**config.mk**
```make
export PLATFORM = asap7
export DESIGN_NAME = mem_port_arbiter_flat
export DESIGN_NICKNAME = d
export VERILOG_FILES = /design/src/rtl/core_pkg.sv /design/src/rtl/mem_port_arbiter_if.sv /design/src/rtl/arb_starve_counter.sv /design/src/rtl/mem_port_arbiter.sv /design/src/flat_wrapper.sv
export SDC_FILE = /design/constraint.sdc
export NUM_CORES = 1
export LEC_CHECK = 0
export ABC_CLOCK_PERIOD_IN_PS = 324
export BUFFER_PORTS_ARGS = -buffer_cell BUFx2_ASAP7_75t_R
export CORE_MARGIN = 1
export CORE_UTILIZATION = 31
export CORNER = TC
export DETAILED_ROUTE_END_ITERATION = 12
export PLACE_DENSITY = 0.85
export SLEW_MARGIN = 10
export SYNTH_ARGS = -nofsm -noshare
export SYNTH_HDL_FRONTEND = slang
export SYNTH_SLANG_ARGS = --single-unit
```
**constraint.sdc**
```tcl
# times in ps, capacitances in fF
create_clock -name clk -period 324 [get_ports clk]
set_input_delay 16.2 -clock clk [delete_from_list [all_inputs] [get_ports clk]]
set_output_delay 16.2 -clock clk [all_outputs]
set_load 2 [all_outputs]
```
**src/rtl/core_pkg.sv**
```systemverilog
// core_pkg
// Shared definitions for the memory port arbiter slice.
//   WORD_W      : width of addresses and data words on every port
//   ret_state_e : owner of the read data returning from the memory
//                 one cycle after a grant
package core_pkg;

  localparam int WORD_W = 16;

  typedef enum logic [1:0] {
    RET_NONE = 2'd0,
    RET_IF   = 2'd1,
    RET_DM   = 2'd2
  } ret_state_e;

endpackage

```
**src/rtl/mem_port_arbiter_if.sv**
```systemverilog
// mem_port_arbiter_if
// Bundles the fetch port, data port and memory-side signals of the arbiter.
//   fetch  : if_req, if_addr -> if_gnt, if_rdata, if_rvalid, stall_if
//   data   : dm_req, dm_we, dm_addr, dm_wdata -> dm_gnt, dm_rdata, dm_rvalid
//   memory : mem_en, mem_we, mem_addr, mem_wdata -> mem_rdata
// Modports:
//   master : the core pipeline plus memory (drives requests and mem_rdata)
//   slave  : the arbiter (drives grants, returns and the memory command)
interface mem_port_arbiter_if;
  import core_pkg::*;

  logic              if_req;
  logic [WORD_W-1:0] if_addr;
  logic              if_gnt;
  logic [WORD_W-1:0] if_rdata;
  logic              if_rvalid;
  logic              stall_if;

  logic              dm_req;
  logic              dm_we;
  logic [WORD_W-1:0] dm_addr;
  logic [WORD_W-1:0] dm_wdata;
  logic              dm_gnt;
  logic [WORD_W-1:0] dm_rdata;
  logic              dm_rvalid;

  logic              mem_en;
  logic              mem_we;
  logic [WORD_W-1:0] mem_addr;
  logic [WORD_W-1:0] mem_wdata;
  logic [WORD_W-1:0] mem_rdata;

  modport master (
    output if_req, if_addr, dm_req, dm_we, dm_addr, dm_wdata, mem_rdata,
    input  if_gnt, if_rdata, if_rvalid, stall_if,
           dm_gnt, dm_rdata, dm_rvalid,
           mem_en, mem_we, mem_addr, mem_wdata
  );

  modport slave (
    input  if_req, if_addr, dm_req, dm_we, dm_addr, dm_wdata, mem_rdata,
    output if_gnt, if_rdata, if_rvalid, stall_if,
           dm_gnt, dm_rdata, dm_rvalid,
           mem_en, mem_we, mem_addr, mem_wdata
  );

endinterface

```
**src/rtl/arb_starve_counter.sv**
```systemverilog
// arb_starve_counter
// Counts consecutive cycles in which a pending fetch lost the memory port
// to the data stage. Saturates at STARVE_LIMIT.
// Ports:
//   clk, reset : clock and synchronous active-high reset
//   if_req     : fetch is requesting this cycle
//   if_gnt     : fetch was granted this cycle
//   dm_gnt     : data was granted this cycle
//   cnt        : current starvation count
module arb_starve_counter #(
  parameter int STARVE_LIMIT = 3,
  parameter int CNT_W        = 2
) (
  input  logic             clk,
  input  logic             reset,
  input  logic             if_req,
  input  logic             if_gnt,
  input  logic             dm_gnt,
  output logic [CNT_W-1:0] cnt
);

  localparam logic [CNT_W-1:0] LIMIT = CNT_W'(STARVE_LIMIT);

  logic [CNT_W-1:0] cnt_q;
  logic [CNT_W-1:0] cnt_d;

  // Any cycle where fetch is idle or wins ends the losing streak.
  always_comb begin
    cnt_d = cnt_q;
    if (!if_req || if_gnt) begin
      cnt_d = '0;
    end else if (dm_gnt && (cnt_q != LIMIT)) begin
      cnt_d = cnt_q + CNT_W'(1);
    end
  end

  always_ff @(posedge clk) begin
    if (reset) begin
      cnt_q <= '0;
    end else begin
      cnt_q <= cnt_d;
    end
  end

  assign cnt = cnt_q;

endmodule

```
**src/rtl/mem_port_arbiter.sv**
```systemverilog
// mem_port_arbiter
// Shares one single-port synchronous memory between instruction fetch and
// the data stage. Data normally wins; fetch is forced through once it has
// lost STARVE_LIMIT cycles in a row. Read data returns one cycle after the
// grant and is steered to whichever port issued the read.
// Ports:
//   clk   : clock, rising edge
//   reset : synchronous active-high reset
//   bus   : slave side of mem_port_arbiter_if (fetch, data and memory
//           signals)
module mem_port_arbiter
  import core_pkg::*;
#(
  parameter int STARVE_LIMIT = 3
) (
  input logic               clk,
  input logic               reset,
  mem_port_arbiter_if.slave bus
);

  // A limit of zero still needs a one-bit counter; it simply never leaves 0,
  // which makes fetch win every conflict.
  localparam int CNT_W = (STARVE_LIMIT > 0) ? $clog2(STARVE_LIMIT + 1) : 1;
  localparam logic [CNT_W-1:0] LIMIT = CNT_W'(STARVE_LIMIT);

  logic [CNT_W-1:0] starve_cnt;
  logic             starve_hit;
  logic             if_gnt_c;
  logic             dm_gnt_c;
  logic             dm_rd_gnt;

  logic              mem_en_c;
  logic              mem_we_c;
  logic [WORD_W-1:0] mem_addr_c;
  logic [WORD_W-1:0] mem_wdata_c;

  logic              if_rvalid_c;
  logic              dm_rvalid_c;
  logic [WORD_W-1:0] if_rdata_c;
  logic [WORD_W-1:0] dm_rdata_c;

  ret_state_e ret_q;
  ret_state_e ret_d;

  arb_starve_counter #(
    .STARVE_LIMIT (STARVE_LIMIT),
    .CNT_W        (CNT_W)
  ) u_starve (
    .clk    (clk),
    .reset  (reset),
    .if_req (bus.if_req),
    .if_gnt (if_gnt_c),
    .dm_gnt (dm_gnt_c),
    .cnt    (starve_cnt)
  );

  // Grant decision: data first unless fetch has starved long enough.
  // Reset masks both grants so nothing reaches the memory.
  always_comb begin
    starve_hit = bus.if_req && (starve_cnt == LIMIT);
    dm_gnt_c   = !reset && bus.dm_req && !starve_hit;
    if_gnt_c   = !reset && bus.if_req && !dm_gnt_c;
    dm_rd_gnt  = dm_gnt_c && !bus.dm_we;
  end

  // Memory command mux; the bus is driven to all zeros when idle.
  always_comb begin
    mem_en_c    = 1'b0;
    mem_we_c    = 1'b0;
    mem_addr_c  = '0;
    mem_wdata_c = '0;
    if (dm_gnt_c) begin
      mem_en_c    = 1'b1;
      mem_we_c    = bus.dm_we;
      mem_addr_c  = bus.dm_addr;
      mem_wdata_c = bus.dm_wdata;
    end else if (if_gnt_c) begin
      mem_en_c    = 1'b1;
      mem_addr_c  = bus.if_addr;
    end
  end

  // Return-owner state register.
  always_ff @(posedge clk) begin
    if (reset) begin
      ret_q <= RET_NONE;
    end else begin
      ret_q <= ret_d;
    end
  end

  // Next return owner; writes produce no return.
  always_comb begin
    ret_d = RET_NONE;
    if (if_gnt_c) begin
      ret_d = RET_IF;
    end else if (dm_rd_gnt) begin
      ret_d = RET_DM;
    end
  end

  // Steer returning read data; a read in flight when reset asserts is
  // dropped here, and the state clear on the same edge stops it later.
  always_comb begin
    if_rvalid_c = !reset && (ret_q == RET_IF);
    dm_rvalid_c = !reset && (ret_q == RET_DM);
    if_rdata_c  = if_rvalid_c ? bus.mem_rdata : '0;
    dm_rdata_c  = dm_rvalid_c ? bus.mem_rdata : '0;
  end

  assign bus.if_gnt    = if_gnt_c;
  assign bus.dm_gnt    = dm_gnt_c;
  assign bus.stall_if  = bus.if_req && !if_gnt_c && !reset;
  assign bus.mem_en    = mem_en_c;
  assign bus.mem_we    = mem_we_c;
  assign bus.mem_addr  = mem_addr_c;
  assign bus.mem_wdata = mem_wdata_c;
  assign bus.if_rvalid = if_rvalid_c;
  assign bus.if_rdata  = if_rdata_c;
  assign bus.dm_rvalid = dm_rvalid_c;
  assign bus.dm_rdata  = dm_rdata_c;

endmodule

```
**src/flat_wrapper.sv**
```systemverilog
// flat-port wrapper written by rule: the top's interface ports become plain ports
module mem_port_arbiter_flat import core_pkg::*;
#(
  parameter int STARVE_LIMIT = 3
)
  (clk, reset, bus_if_req, bus_if_addr, bus_dm_req, bus_dm_we, bus_dm_addr, bus_dm_wdata, bus_mem_rdata, bus_if_gnt, bus_if_rdata, bus_if_rvalid, bus_stall_if, bus_dm_gnt, bus_dm_rdata, bus_dm_rvalid, bus_mem_en, bus_mem_we, bus_mem_addr, bus_mem_wdata);
  mem_port_arbiter_if bus_i ();
  input logic clk;
  input logic reset;
  input wire logic [$bits(bus_i.if_req)-1:0] bus_if_req;
  input wire logic [$bits(bus_i.if_addr)-1:0] bus_if_addr;
  input wire logic [$bits(bus_i.dm_req)-1:0] bus_dm_req;
  input wire logic [$bits(bus_i.dm_we)-1:0] bus_dm_we;
  input wire logic [$bits(bus_i.dm_addr)-1:0] bus_dm_addr;
  input wire logic [$bits(bus_i.dm_wdata)-1:0] bus_dm_wdata;
  input wire logic [$bits(bus_i.mem_rdata)-1:0] bus_mem_rdata;
  output wire logic [$bits(bus_i.if_gnt)-1:0] bus_if_gnt;
  output wire logic [$bits(bus_i.if_rdata)-1:0] bus_if_rdata;
  output wire logic [$bits(bus_i.if_rvalid)-1:0] bus_if_rvalid;
  output wire logic [$bits(bus_i.stall_if)-1:0] bus_stall_if;
  output wire logic [$bits(bus_i.dm_gnt)-1:0] bus_dm_gnt;
  output wire logic [$bits(bus_i.dm_rdata)-1:0] bus_dm_rdata;
  output wire logic [$bits(bus_i.dm_rvalid)-1:0] bus_dm_rvalid;
  output wire logic [$bits(bus_i.mem_en)-1:0] bus_mem_en;
  output wire logic [$bits(bus_i.mem_we)-1:0] bus_mem_we;
  output wire logic [$bits(bus_i.mem_addr)-1:0] bus_mem_addr;
  output wire logic [$bits(bus_i.mem_wdata)-1:0] bus_mem_wdata;
  assign bus_i.if_req = bus_if_req;
  assign bus_i.if_addr = bus_if_addr;
  assign bus_i.dm_req = bus_dm_req;
  assign bus_i.dm_we = bus_dm_we;
  assign bus_i.dm_addr = bus_dm_addr;
  assign bus_i.dm_wdata = bus_dm_wdata;
  assign bus_i.mem_rdata = bus_mem_rdata;
  assign bus_if_gnt = bus_i.if_gnt;
  assign bus_if_rdata = bus_i.if_rdata;
  assign bus_if_rvalid = bus_i.if_rvalid;
  assign bus_stall_if = bus_i.stall_if;
  assign bus_dm_gnt = bus_i.dm_gnt;
  assign bus_dm_rdata = bus_i.dm_rdata;
  assign bus_dm_rvalid = bus_i.dm_rvalid;
  assign bus_mem_en = bus_i.mem_en;
  assign bus_mem_we = bus_i.mem_we;
  assign bus_mem_addr = bus_i.mem_addr;
  assign bus_mem_wdata = bus_i.mem_wdata;
  mem_port_arbiter #(.STARVE_LIMIT(STARVE_LIMIT)) u_core (.clk(clk), .reset(reset), .bus(bus_i));
endmodule
```
# [Yosys cells after proc, flatten, opt, wreduce, memory -nomap -nowiden]
# Index checks and enable logic that the tools add are counted.
# W data, S select, Z words.
[op_classes] muxes=10 n_eq_ne=4 reduce_logical=20 n_addsub=1
[op_table] cell="$mux W16" n=5
[op_table] cell="$logic_and A1 B1 Y1" n=11
[op_table] cell="$logic_not A1 Y1" n=6
[op_table] cell="$eq A2 B2 Y1 const B" n=2
[op_table] cell="$mux W1" n=4
[op_table] cell="$reduce_or A2 Y1" n=2
[op_table] cell="$add A2 B1 Y2 const B" n=1
[op_table] cell="$eq A2 B1 Y1 const B" n=1
[op_table] cell="$mux W2" n=1
[op_table] cell="$ne A2 B2 Y1 const B" n=1
[op_table] cell="$logic_or A1 B1 Y1" n=1
[word_totals] elab_cells=38 input_bits=69 out_inout_bits=71 regBits=4

# [Logic depth before layout (Yosys ltp)]
# Gate-level depths: netlist (run 1).
[depth] depth_word=9 ltp_mapped=5 depth_no_buf=3

# [Cells and area by module]
# A second synthesis (run 1) with hierarchy kept.
[hier_totals] cells_unflattened=101 area_unflattened_um2=10.629
[by_module_without_submodules] module="mem_port_arbiter" seq_area_each_um2=0.583 instances=1 cells_each=90 area_per_inst_um2=9.317
[by_module_without_submodules] module="arb_starve_counter" seq_area_each_um2=0.583 instances=1 cells_each=11 area_per_inst_um2=1.312

# [Least setup slack after synthesis (run 1)]
# OpenSTA, ideal clock, no wires.
[synth_timing] kind="register -> output" from="reg u_core.u_starve.cnt_q[0] (netlist: u_core.u_starve.cnt[0])" to="out bus_mem_addr[14]" arrival_time_ps=194.0 path_buffers=2 required_ps=307.8 slack_ps=113.8 path_stages_with_launch=6 cell_sequence="DFFHQNx1 -> OR2x2 -> OA211x2 -> BUFx6f -> BUFx6f -> AO32x1"
[synth_between] elab_chain_len=8
[synth_rtl] item="from (decl)" line_no="arb_starve_counter.sv:24" text="logic [CNT_W-1:0] cnt_q;"
[synth_rtl] item="from (signal assigned)" line_no="arb_starve_counter.sv:41" text="cnt_q <= cnt_d;"
[synth_rtl] item="$eq A2 B2 Y1 *" line_no="mem_port_arbiter.sv:60" text="starve_hit = bus.if_req && (starve_cnt == LIMIT);"
[synth_rtl] item="$logic_and A1 B1 Y1 *" line_no="mem_port_arbiter.sv:60"
[synth_rtl] item="$logic_not A1 Y1 *" line_no="mem_port_arbiter.sv:61" text="dm_gnt_c = !reset && bus.dm_req && !starve_hit;"
[synth_rtl] item="$logic_and A1 B1 Y1 *" line_no="mem_port_arbiter.sv:61"
[synth_rtl] item="$logic_not A1 Y1" line_no="mem_port_arbiter.sv:62" text="if_gnt_c = !reset && bus.if_req && !dm_gnt_c;"
[synth_rtl] item="$logic_and A1 B1 Y1" line_no="mem_port_arbiter.sv:62"
[synth_rtl] item="$mux W16" line_no="mem_port_arbiter.sv:77" text="end else if (if_gnt_c) begin"
[synth_rtl] item="$mux W16 *" line_no="mem_port_arbiter.sv:72" text="if (dm_gnt_c) begin"
[synth_rtl] item="to (decl)" line_no="flat_wrapper.sv:26" text="output wire logic [$bits(bus_i.mem_addr)-1:0] bus_mem_addr;"
# Mark *: on every way between the ends. The rest lies on a longest branch, timed or not.

# [Worst setup path after layout (run 1)]
[layout_timing] from="reg u_core.u_starve.cnt_q[0] (netlist: u_core.u_starve.cnt[0])" to="out bus_mem_addr[11]"
# Same word-level chain as after synthesis.

==> results of run 1 <==
synthesized netlist by cell type:
library cell  count
AO32x1           16
BUFx3             3
AND2x2           54
BUFx6f            3
OA211x2           1
OR2x2             1
DFFHQNx1          4
OA21x2            1
AND3x1            5
INVx1             5
XOR2x2            1
BUFx2             2
NAND2x1           1
worst max-delay path, delay by kind of cell, from the launching register on:
kind            cells  cell delay (ps)
simple gates        1               33
flops               1               57
buf+inv             1               23
compound gates      2              119
report_power, final:
| part | leakage [nW] | switching [mW] | total [mW] | internal (mW) |
|---|---|---|---|---|
| registers | 0.891 | 0.000297 | 0.0156 | 0.0153 |
| clock network | 0.205 | 0.00568 | 0.0150 | 0.00930 |
| logic | 21.5 | 0.0186 | 0.0439 | 0.0253 |
cells in the final DEF (no fill, tap or decap):
cell	synthesis	routed
BUFx2	2	142
AND2x2	54	54
AO32x1	16	16
INVx1	5	5
AND3x1	5	5
DFFHQNx1	4	4
OR2x2	1	1
OA211x2	1	1
NAND2x1	1	1
OA21x2	1	1
XOR2x2	1	1
final cells by class:
cell class | instances | area [µm²]
repair buffers | 139 | 10.1
clock buffers | 3 | 0.219
flip-flops and latches | 4 | 1.17
multi-input cells | 80 | 7.58
well taps | 40 | 1.17
inverters | 5 | 0.219
fillers | 193 | 9.55
logic make-up after synthesis:
family,after synthesis
AO/OA/AOI/OAI,18
XOR/XNOR,1
buffers and inverters,13
flip-flops,4
AND/OR/NAND/NOR,61
routing by layer:
layer / vias up / track usage (%)
M3: 174 / 12.9
M4: 34 / 11.0
M6: 2 / 0
M7: - / 0
M5: 2 / 3.61
M1: 602 / -
M2: 665 / 18.3
sequential cells by signal, indices dropped and copies added, names as in the netlist:
register and count:
u_core.ret_q 2, u_core.u_starve.cnt 2
path summary, 6_finish.rpt:
check / slack, ps / from / to / cells after the start
setup reg to reg: 120 / u_core.u_starve.cnt[0]$_SDFFE_PP0P_ / u_core.ret_q[1]$_SDFF_PP0_ / 3
hold reg to reg: 62 / u_core.u_starve.cnt[0]$_SDFFE_PP0P_ / u_core.u_starve.cnt[0]$_SDFFE_PP0P_ / 1
setup / recovery: 39 / u_core.u_starve.cnt[0]$_SDFFE_PP0P_ / bus_mem_addr[11] / 4
hold / removal: 6 / bus_if_req / u_core.u_starve.cnt[1]$_SDFFE_PP0P_ / 2
==> flow_summary.yaml, run 1 <==
synth:
  synth_fa_ha_area_share_pct: 0
  ys_seq_elements: 4
  yosysSeqAreaShare_pct: 11.9
  netlist_area_um2: 9.81
  synth_top_area_share_pct: 48.1
  syn_avg_cell_area_um2: 0.101
  synth_xor_area_share_pct: 1.63
  synth_area_leader_cell: "AND2x2"
  synth_comb_area_leader: "simple AND/OR/NAND/NOR gates"
  synth.distinct_cells: 13
  synth_compound_area_share_pct: 21.2
  synthSimpleGateAreaFrac_pct: 54.4
  syn_inst: 97
  ys_warn_count: 1
  syn_nets: 166
  yosys-top-cells-area: "AND2x2 (48%), AO32x1 (19%), DFFHQNx1 (12%), AND3x1 (4.5%), BUFx6f (4.5%)"
worst_setup_path:
  critPathMaxStageDelay_ps: 67
  crit_type: "register to primary output"
  crit_required_ps: 308
  slowest_stage: "OA211x2"
  cp_max_fo: 35
  end_kind: "primary output"
  worstPathArrival_ps: 269
  worst_setup_path_start_kind: "register"
  path_cells: "OR2x2, OA211x2, AO32x1, BUFx2"
power:
  p_leak_nw: 22.6
  irDropWorstVdd_v: 0.00206
  power_uw: 74.5
  power_density_nw_per_um2: 3640
min_path:
  hold_path_class: "input pin to register"
sta:
  fin_skew_ps: 1.54
  worst_slack_ps: 38.8
  min_period_over_period_pct: 88.0
  holdWs_ps: 6.35
  slew_headroom_pct: 66.9
  setup_viol: 0
  setup_tns_ps: 0
  final_hold_viol_count: 0
  finalCriticalPeriod_ps: 285
  rsz0062_at_grt: "no"
  drv_slew: 0
  fmax_ghz: 3.51
  tightest_slew_ps: 106
routing:
  wl_m3_um: 145
  wl_um: 454
  route.m4.wl_um: 121
  routed-via-count: 1479
  drtAntennaViolNets: 0
  drtIter0Drc: 17
  drc: 0
  avgViaCountPerCell: 5.46
  first_pass_iters: 4
  wire_per_inst_um: 1.68
  m2_length_um: 161
floorplan:
  dieArea_um2: 58.2
  core_area_um2: 30.0
  die_h_um: 7.63
  ios: 140
  die_x_um: 7.63
  initial_core_util_pct: 32.7
  num_rows: 20
clock_tree:
  clock_sinks: 4
  cts_resized: 0
  holdBufCountCts: 0
  postCtsSetupRepairBufs: 0
  cts_tree: "built"
  cts_buffers: 3
  clk_pin_slew_ps: 10
  htreeDepth: 1
  cts-root-buf: "BUFx2"
  clk_latency_ps: 34
  clock_path_buffers: 2
placed_design:
  dp_hpwl_um: 408
  place_ws_ps: 75.9
  place_area_um2: 20.3
  portBuffers: 139
  dp.cells: 268
  place.gp.congestion: 0.589
global_routing:
  grt.total_usage_pct: 9.03
  grt_pass1_vias: 1443
  grt_overflow: 0
  grt_first_pass_wirelength_um: 685
  grt_max_degree: 36
cells_and_area:
  n_antenna_cell: 0
  area_growth_pct: 109
  instances_no_fill: 271
  stdcell_area_um2: 20.5
  layout-drive-gt1-share_pct: 86.6
  final_util_pct: 68.2
  fin_nets: 302
status:
  status: "finished clean"
job:
  drv_cap: 0
Power figures use the tool's default switching activity.
==> run 2: changes to the inputs <==
- BUFFER_PORTS_ARGS: -buffer_cell BUFx2_ASAP7_75t_R -> -buffer_cell BUFx4_ASAP7_75t_R
- GPL_TIMING_DRIVEN: default -> 0
==> run 2 against run 1 <==
Net effect:
- worst setup slack better by 8.6 ps
- maximum frequency rose by 3.1%
- cell count grew 3.0%
- critical path depth is 2 higher
- wire length increased by 15%
- via count increased by 3.0%
- die area unchanged
- critical path type unchanged
- largest cell class unchanged
- sequential cell count did not move
==> flow_summary.yaml, run 2 (same netlist as run 1, synthesis figures left out) <==
cells_and_area:
  mostFrequentLayoutCells: "BUFx4 (139), AND2x2 (54), AO32x1 (16)"
  fin_nets: 310
  n_antenna_cell: 0
  layout-drive-gt1-share_pct: 87.0
  stdcell_area_um2: 25.4
  instances_no_fill: 279
  area_growth_pct: 159
  final_common_cell: "BUFx4"
clock_tree:
  clk_pin_slew_ps: 9
  postCtsSetupRepairBufs: 0
  htreeDepth: 1
  cts_buffers: 3
  cts_tree: "built"
  cts-root-buf: "BUFx2"
  holdBufCountCts: 0
  clock_sinks: 4
  cts_resized: 0
  clock_path_buffers: 2
  clk_latency_ps: 34
worst_setup_path:
  reg2reg_depth: 4
  r2r_slack_ps: 126
  crit_family: "buffers and inverters"
  crit_type: "register to primary output"
  crit_required_ps: 308
  cp_max_fo: 10
  reg2reg_from: "u_core.u_starve.cnt[0]$_SDFFE_PP0P_"
  crit_top_cell: "BUFx6f"
  rr_endpoint: "u_core.ret_q[0]$_SDFF_PP0_"
  critPathMaxStageDelay_ps: 58
  end_kind: "primary output"
  worst_setup_path_start_kind: "register"
  worstPathArrival_ps: 260
  path_cells: "OR2x2, OA211x2, BUFx6f, BUFx6f, AO32x1, BUFx4"
  cp_num_buf_inv: 3
  slowest_stage: "DFFHQNx1"
floorplan:
  ios: 140
  num_rows: 20
  dieArea_um2: 58.2
  die_x_um: 7.63
  initial_core_util_pct: 32.7
  die_h_um: 7.63
  core_area_um2: 30.0
sta:
  slew_headroom_pct: 82.8
  fin_skew_ps: 0.543
  setup_viol: 0
  tightest_slew_ps: 55.0
  min_period_over_period_pct: 85.4
  setup_tns_ps: 0
  final_hold_viol_count: 0
  drv_slew: 0
  finalCriticalPeriod_ps: 277
  worst_slack_ps: 47.4
  rsz0062_at_grt: "no"
  fmax_ghz: 3.61
min_path:
  hold_path_class: "input pin to register"
  hold_path_depth: 2
  min-delay-start: "bus_if_req"
  hold_path_end: "u_core.u_starve.cnt[1]$_SDFFE_PP0P_"
power:
  irDropWorstVdd_v: 0.00233
  power_uw: 90.8
  power_density_nw_per_um2: 3580
  p_leak_nw: 33.3
routing:
  drc: 0
  wire_per_inst_um: 1.86
  wl_um: 520
  first_pass_iters: 4
  drtAntennaViolNets: 0
  avgViaCountPerCell: 5.46
  routed-via-count: 1524
  drtIter0Drc: 23
global_routing:
  use_m4_pct: 11.7
  grt_pass1_vias: 1624
  grt_first_pass_wirelength_um: 788
  grt.total_usage_pct: 10.7
  use_m3_pct: 16.7
  m2_usage_pct: 20.1
  busiest_layer: "M2"
  grt_max_degree: 11
  grt_overflow: 0
job:
  drv_cap: 0
placed_design:
  place_area_um2: 25.2
  place_ws_ps: 85.7
  dp_hpwl_um: 488
  place.gp.congestion: 0.634
  portBuffers: 139
  dp.cells: 276
status:
  status: "finished clean"
==> run 2: cell types whose count changed in the layout (fill, tap and decap cells not counted) <==
| cell | change |
|---|---|
| BUFx4 | +139 |
| BUFx6f | +3 |
| BUFx3 | +3 |
| BUFx2 | -137 |
==> run 2: how the worst max path moves through the flow <==
| stage | end | from | slack [ps] | depth (start not counted) |
|---|---|---|---|---|
| floorplan | bus_mem_addr[14] | u_core.u_starve.cnt[0]$_SDFFE_PP0P_ | 114 | 5 |
| global placement | bus_mem_addr[12] | u_core.u_starve.cnt[0]$_SDFFE_PP0P_ | 87 | 6 |
| detailed placement | bus_mem_addr[12] | u_core.u_starve.cnt[0]$_SDFFE_PP0P_ | 86 | 6 |
| CTS | bus_mem_addr[11] | u_core.u_starve.cnt[0]$_SDFFE_PP0P_ | 47 | 6 |
| global route | bus_mem_addr[12] | u_core.u_starve.cnt[0]$_SDFFE_PP0P_ | 38 | 6 |
| finish | bus_mem_addr[11] | u_core.u_starve.cnt[0]$_SDFFE_PP0P_ | 47 | 6 |
==> run 2: report_power, final <==
| part | switching, mW | total, mW | internal [mW] |
|---|---|---|---|
| clock network | 0.00564 | 0.0149 | 0.00929 |
| registers | 0.000311 | 0.0156 | 0.0153 |
| logic | 0.0195 | 0.0603 | 0.0408 |
==> run 2: per-stage QoR <==
stage          hold WS [ps]  util [%]
4_1_cts                11.3      84.5
3_3_place_gp           47.5      83.8
5_1_grt                9.81      84.5
3_5_place_dp           47.8      83.8
2_1_floorplan          18.1         -
6_report               11.6      84.5
==> run 2: layer usage <==
layer  vias up  wire (µm)
M1         618          -
M2         698        171
M3         169        178
M4          39        131
M5           0         38
M6           0          0
M7           -          0
==> run 2: cell type report <==
class | count | area, µm²
timing repair buffer | 139 | 14.2
multi-input combinational | 80 | 7.58
fill | 143 | 4.65
sequential | 4 | 1.17
tap | 40 | 1.17
buffer | 8 | 0.846
clock buffer | 3 | 0.219
inverter | 5 | 0.219
==> run 2: worst register-to-register path, delay by kind of cell (launching register included) <==
family | cells | stage delay, ps
AND/OR/NAND/NOR | 3 | 89
flip-flops | 1 | 58
buffers and inverters | 1 | 40
==> run 3: changes to the inputs <==
- ABC_CLOCK_PERIOD_IN_PS: 324 -> 230
- CORE_UTILIZATION: 31 -> 26
- PLACE_DENSITY: 0.85 -> 0.76
- clock period: 324 -> 230 ps (I/O delays scaled with it)
==> run 3 against run 2 <==
Net effect:
- largest cell class unchanged
- worst setup slack worse by 69 ps
- the run now ends with negative setup slack unresolved
- hold slack got worse by 4.0 ps
- wire length decreased by 2.7%
- clock power grew 42%
- sequential share of layout area shrank 0.088 points
==> flow_summary.yaml, run 3 (same netlist as run 1, synthesis figures left out) <==
status:
  status: "finished with violations"
  violations: "negative setup slack"
power:
  p_seq_share_pct: 16.9
  internal_power_uw: 92.8
  irDropWorstVdd_v: 0.00138
  power_density_nw_per_um2: 5010
  power_uw: 130
  pwr-share-clk_pct: 16.4
  switching_share_pct: 28.5
  p_comb_share_pct: 66.8
  p_leak_nw: 34.1
  power.switching_uw: 36.9
routing:
  wire_per_inst_um: 1.79
  routed-via-count: 1529
  drtAntennaViolNets: 0
  wl_m3_um: 191
  m2_length_um: 169
  drtIter0Drc: 33
  drc: 0
  wl_um: 506
  first_pass_iters: 2
  avgViaCountPerCell: 5.40
  route.m4.wl_um: 114
placed_design:
  dp.cells: 280
  dp_hpwl_um: 451
  place.gp.congestion: 0.601
  portBuffers: 139
worst_setup_path:
  crit_type: "register to primary output"
  worst_setup_path_start_kind: "register"
  end_kind: "primary output"
  rr_endpoint: "u_core.ret_q[0]$_SDFF_PP0_"
  reg2reg_from: "u_core.u_starve.cnt[0]$_SDFFE_PP0P_"
  r2r_slack_ps: 47
  worstPathArrival_ps: 240
  reg2reg_depth: 4
  cp_max_fo: 10
  crit_required_ps: 219
sta:
  slew_headroom_pct: 82.3
  final_hold_viol_count: 0
  fin_skew_ps: 1.23
  finalCriticalPeriod_ps: 252
  worst_slack_ps: -21.5
  fmax_ghz: 3.98
  setup_viol: 35
  rsz0062_at_grt: "yes"
  min_period_over_period_pct: 109
  tightest_slew_ps: 56.6
  drv_slew: 0
global_routing:
  grt.total_usage_pct: 9.22
  grt_overflow: 0
  grt_first_pass_wirelength_um: 774
  grt_max_degree: 11
  grt_pass1_vias: 1606
cells_and_area:
  mostFrequentLayoutCells: "BUFx4 (122), AND2x2 (53), AO32x1 (16), BUFx4f (16), INVx1 (5)"
  instances_no_fill: 283
  area_growth_pct: 164
  n_fill_cell: 198
  n_antenna_cell: 0
  final_common_cell: "BUFx4"
  fin_nets: 310
  layout-drive-gt1-share_pct: 87.9
min_path:
  hold_path_end: "u_core.u_starve.cnt[1]$_SDFFE_PP0P_"
  hold_path_class: "input pin to register"
  hold_path_depth: 2
  min-delay-start: "bus_if_req"
floorplan:
  die_h_um: 8.14
  initial_core_util_pct: 27.1
  dieArea_um2: 66.3
  ios: 140
  core_area_um2: 36.2
  die_x_um: 8.14
  num_rows: 22
clock_tree:
  clock_sinks: 4
  cts-root-buf: "BUFx2"
  htreeDepth: 1
  cts_buffers: 3
  cts_tree: "built"
  holdBufCountCts: 0
  clk_pin_slew_ps: 10
  clk_latency_ps: 34
  clock_path_buffers: 2
job:
  drv_cap: 0
[run 3: worst max-delay path by stage]
stage	from	endpoint	slack (ps)	depth (start not counted)
6_report	u_core.u_starve.cnt[0]$_SDFFE_PP0P_	bus_mem_addr[14]	-22	5
3_5_place_dp	u_core.u_starve.cnt[0]$_SDFFE_PP0P_	bus_mem_addr[14]	-2	6
5_1_grt	u_core.u_starve.cnt[0]$_SDFFE_PP0P_	bus_mem_addr[14]	-29	5
2_1_floorplan	u_core.u_starve.cnt[0]$_SDFFE_PP0P_	bus_mem_addr[14]	25	5
3_3_place_gp	u_core.u_starve.cnt[0]$_SDFFE_PP0P_	bus_mem_addr[14]	-0.9	6
4_1_cts	u_core.u_starve.cnt[0]$_SDFFE_PP0P_	bus_mem_wdata[10]	-20	5
[run 3: repair_timing]
action                                  CTS  global route
endpoints found under the setup margin   53            53
cloned                                    0             0
pin swaps                                 7             1
setup buffers                             3             0
resized for setup                        19             3
[run 3: critical path: stages (launching register included)]
cell and delay, ps:
DFFHQNx1 52, OR2x2 30, OA211x2 42, BUFx6f 26
AO32x1 33, BUFx4f 21
[run 3: per-stage QoR]
step	setup slack, ps	setup TNS [ps]	hold slack (ps)	util (%)	cell area [µm²]
5_1_grt	-28.9	-820	6.12	71.4	25.9
2_1_floorplan	24.5	0	13.4	-	9.81
3_3_place_gp	-0.911	-2.62	43.3	69.8	25.3
3_5_place_dp	-1.91	-12.2	43.4	69.8	25.3
4_1_cts	-19.9	-571	6.45	71.6	26.0
6_report	-21.5	-574	7.63	71.4	25.9
[run 3: cell type report]
class | instances | area, µm² | share of cell area, %
well taps | 44 | 1.28 | 4.96
clock buffers | 3 | 0.219 | 0.845
plain buffers | 5 | 0.539 | 2.08
repair buffers | 142 | 14.8 | 57.1
inverters | 5 | 0.219 | 0.845
flip-flops and latches | 4 | 1.17 | 4.51
multi-input cells | 80 | 7.67 | 29.6
[run 3: power groups by stage]
stage	Combinational, mW	Clock (mW)	Sequential (mW)
floorplan	0.0292	0	0.0224
global placement	0.0843	0	0.0224
CTS	0.0869	0.0215	0.0219
detailed placement	0.0848	0	0.0224
finish	0.0866	0.0212	0.0219
global route	0.0897	0.0231	0.0219
[run 3: layer usage]
| metal | GRT usage [%] | vias up | part of all wire [%] |
|---|---|---|---|
| M7 | 0 | - | 0 |
| M2 | 18.0 | 708 | 33 |
| M5 | 3.64 | 0 | 6.1 |
| M3 | 15.6 | 163 | 38 |
| M4 | 8.61 | 40 | 23 |
| M1 | - | 618 | - |
| M6 | 0 | 0 | 0 |
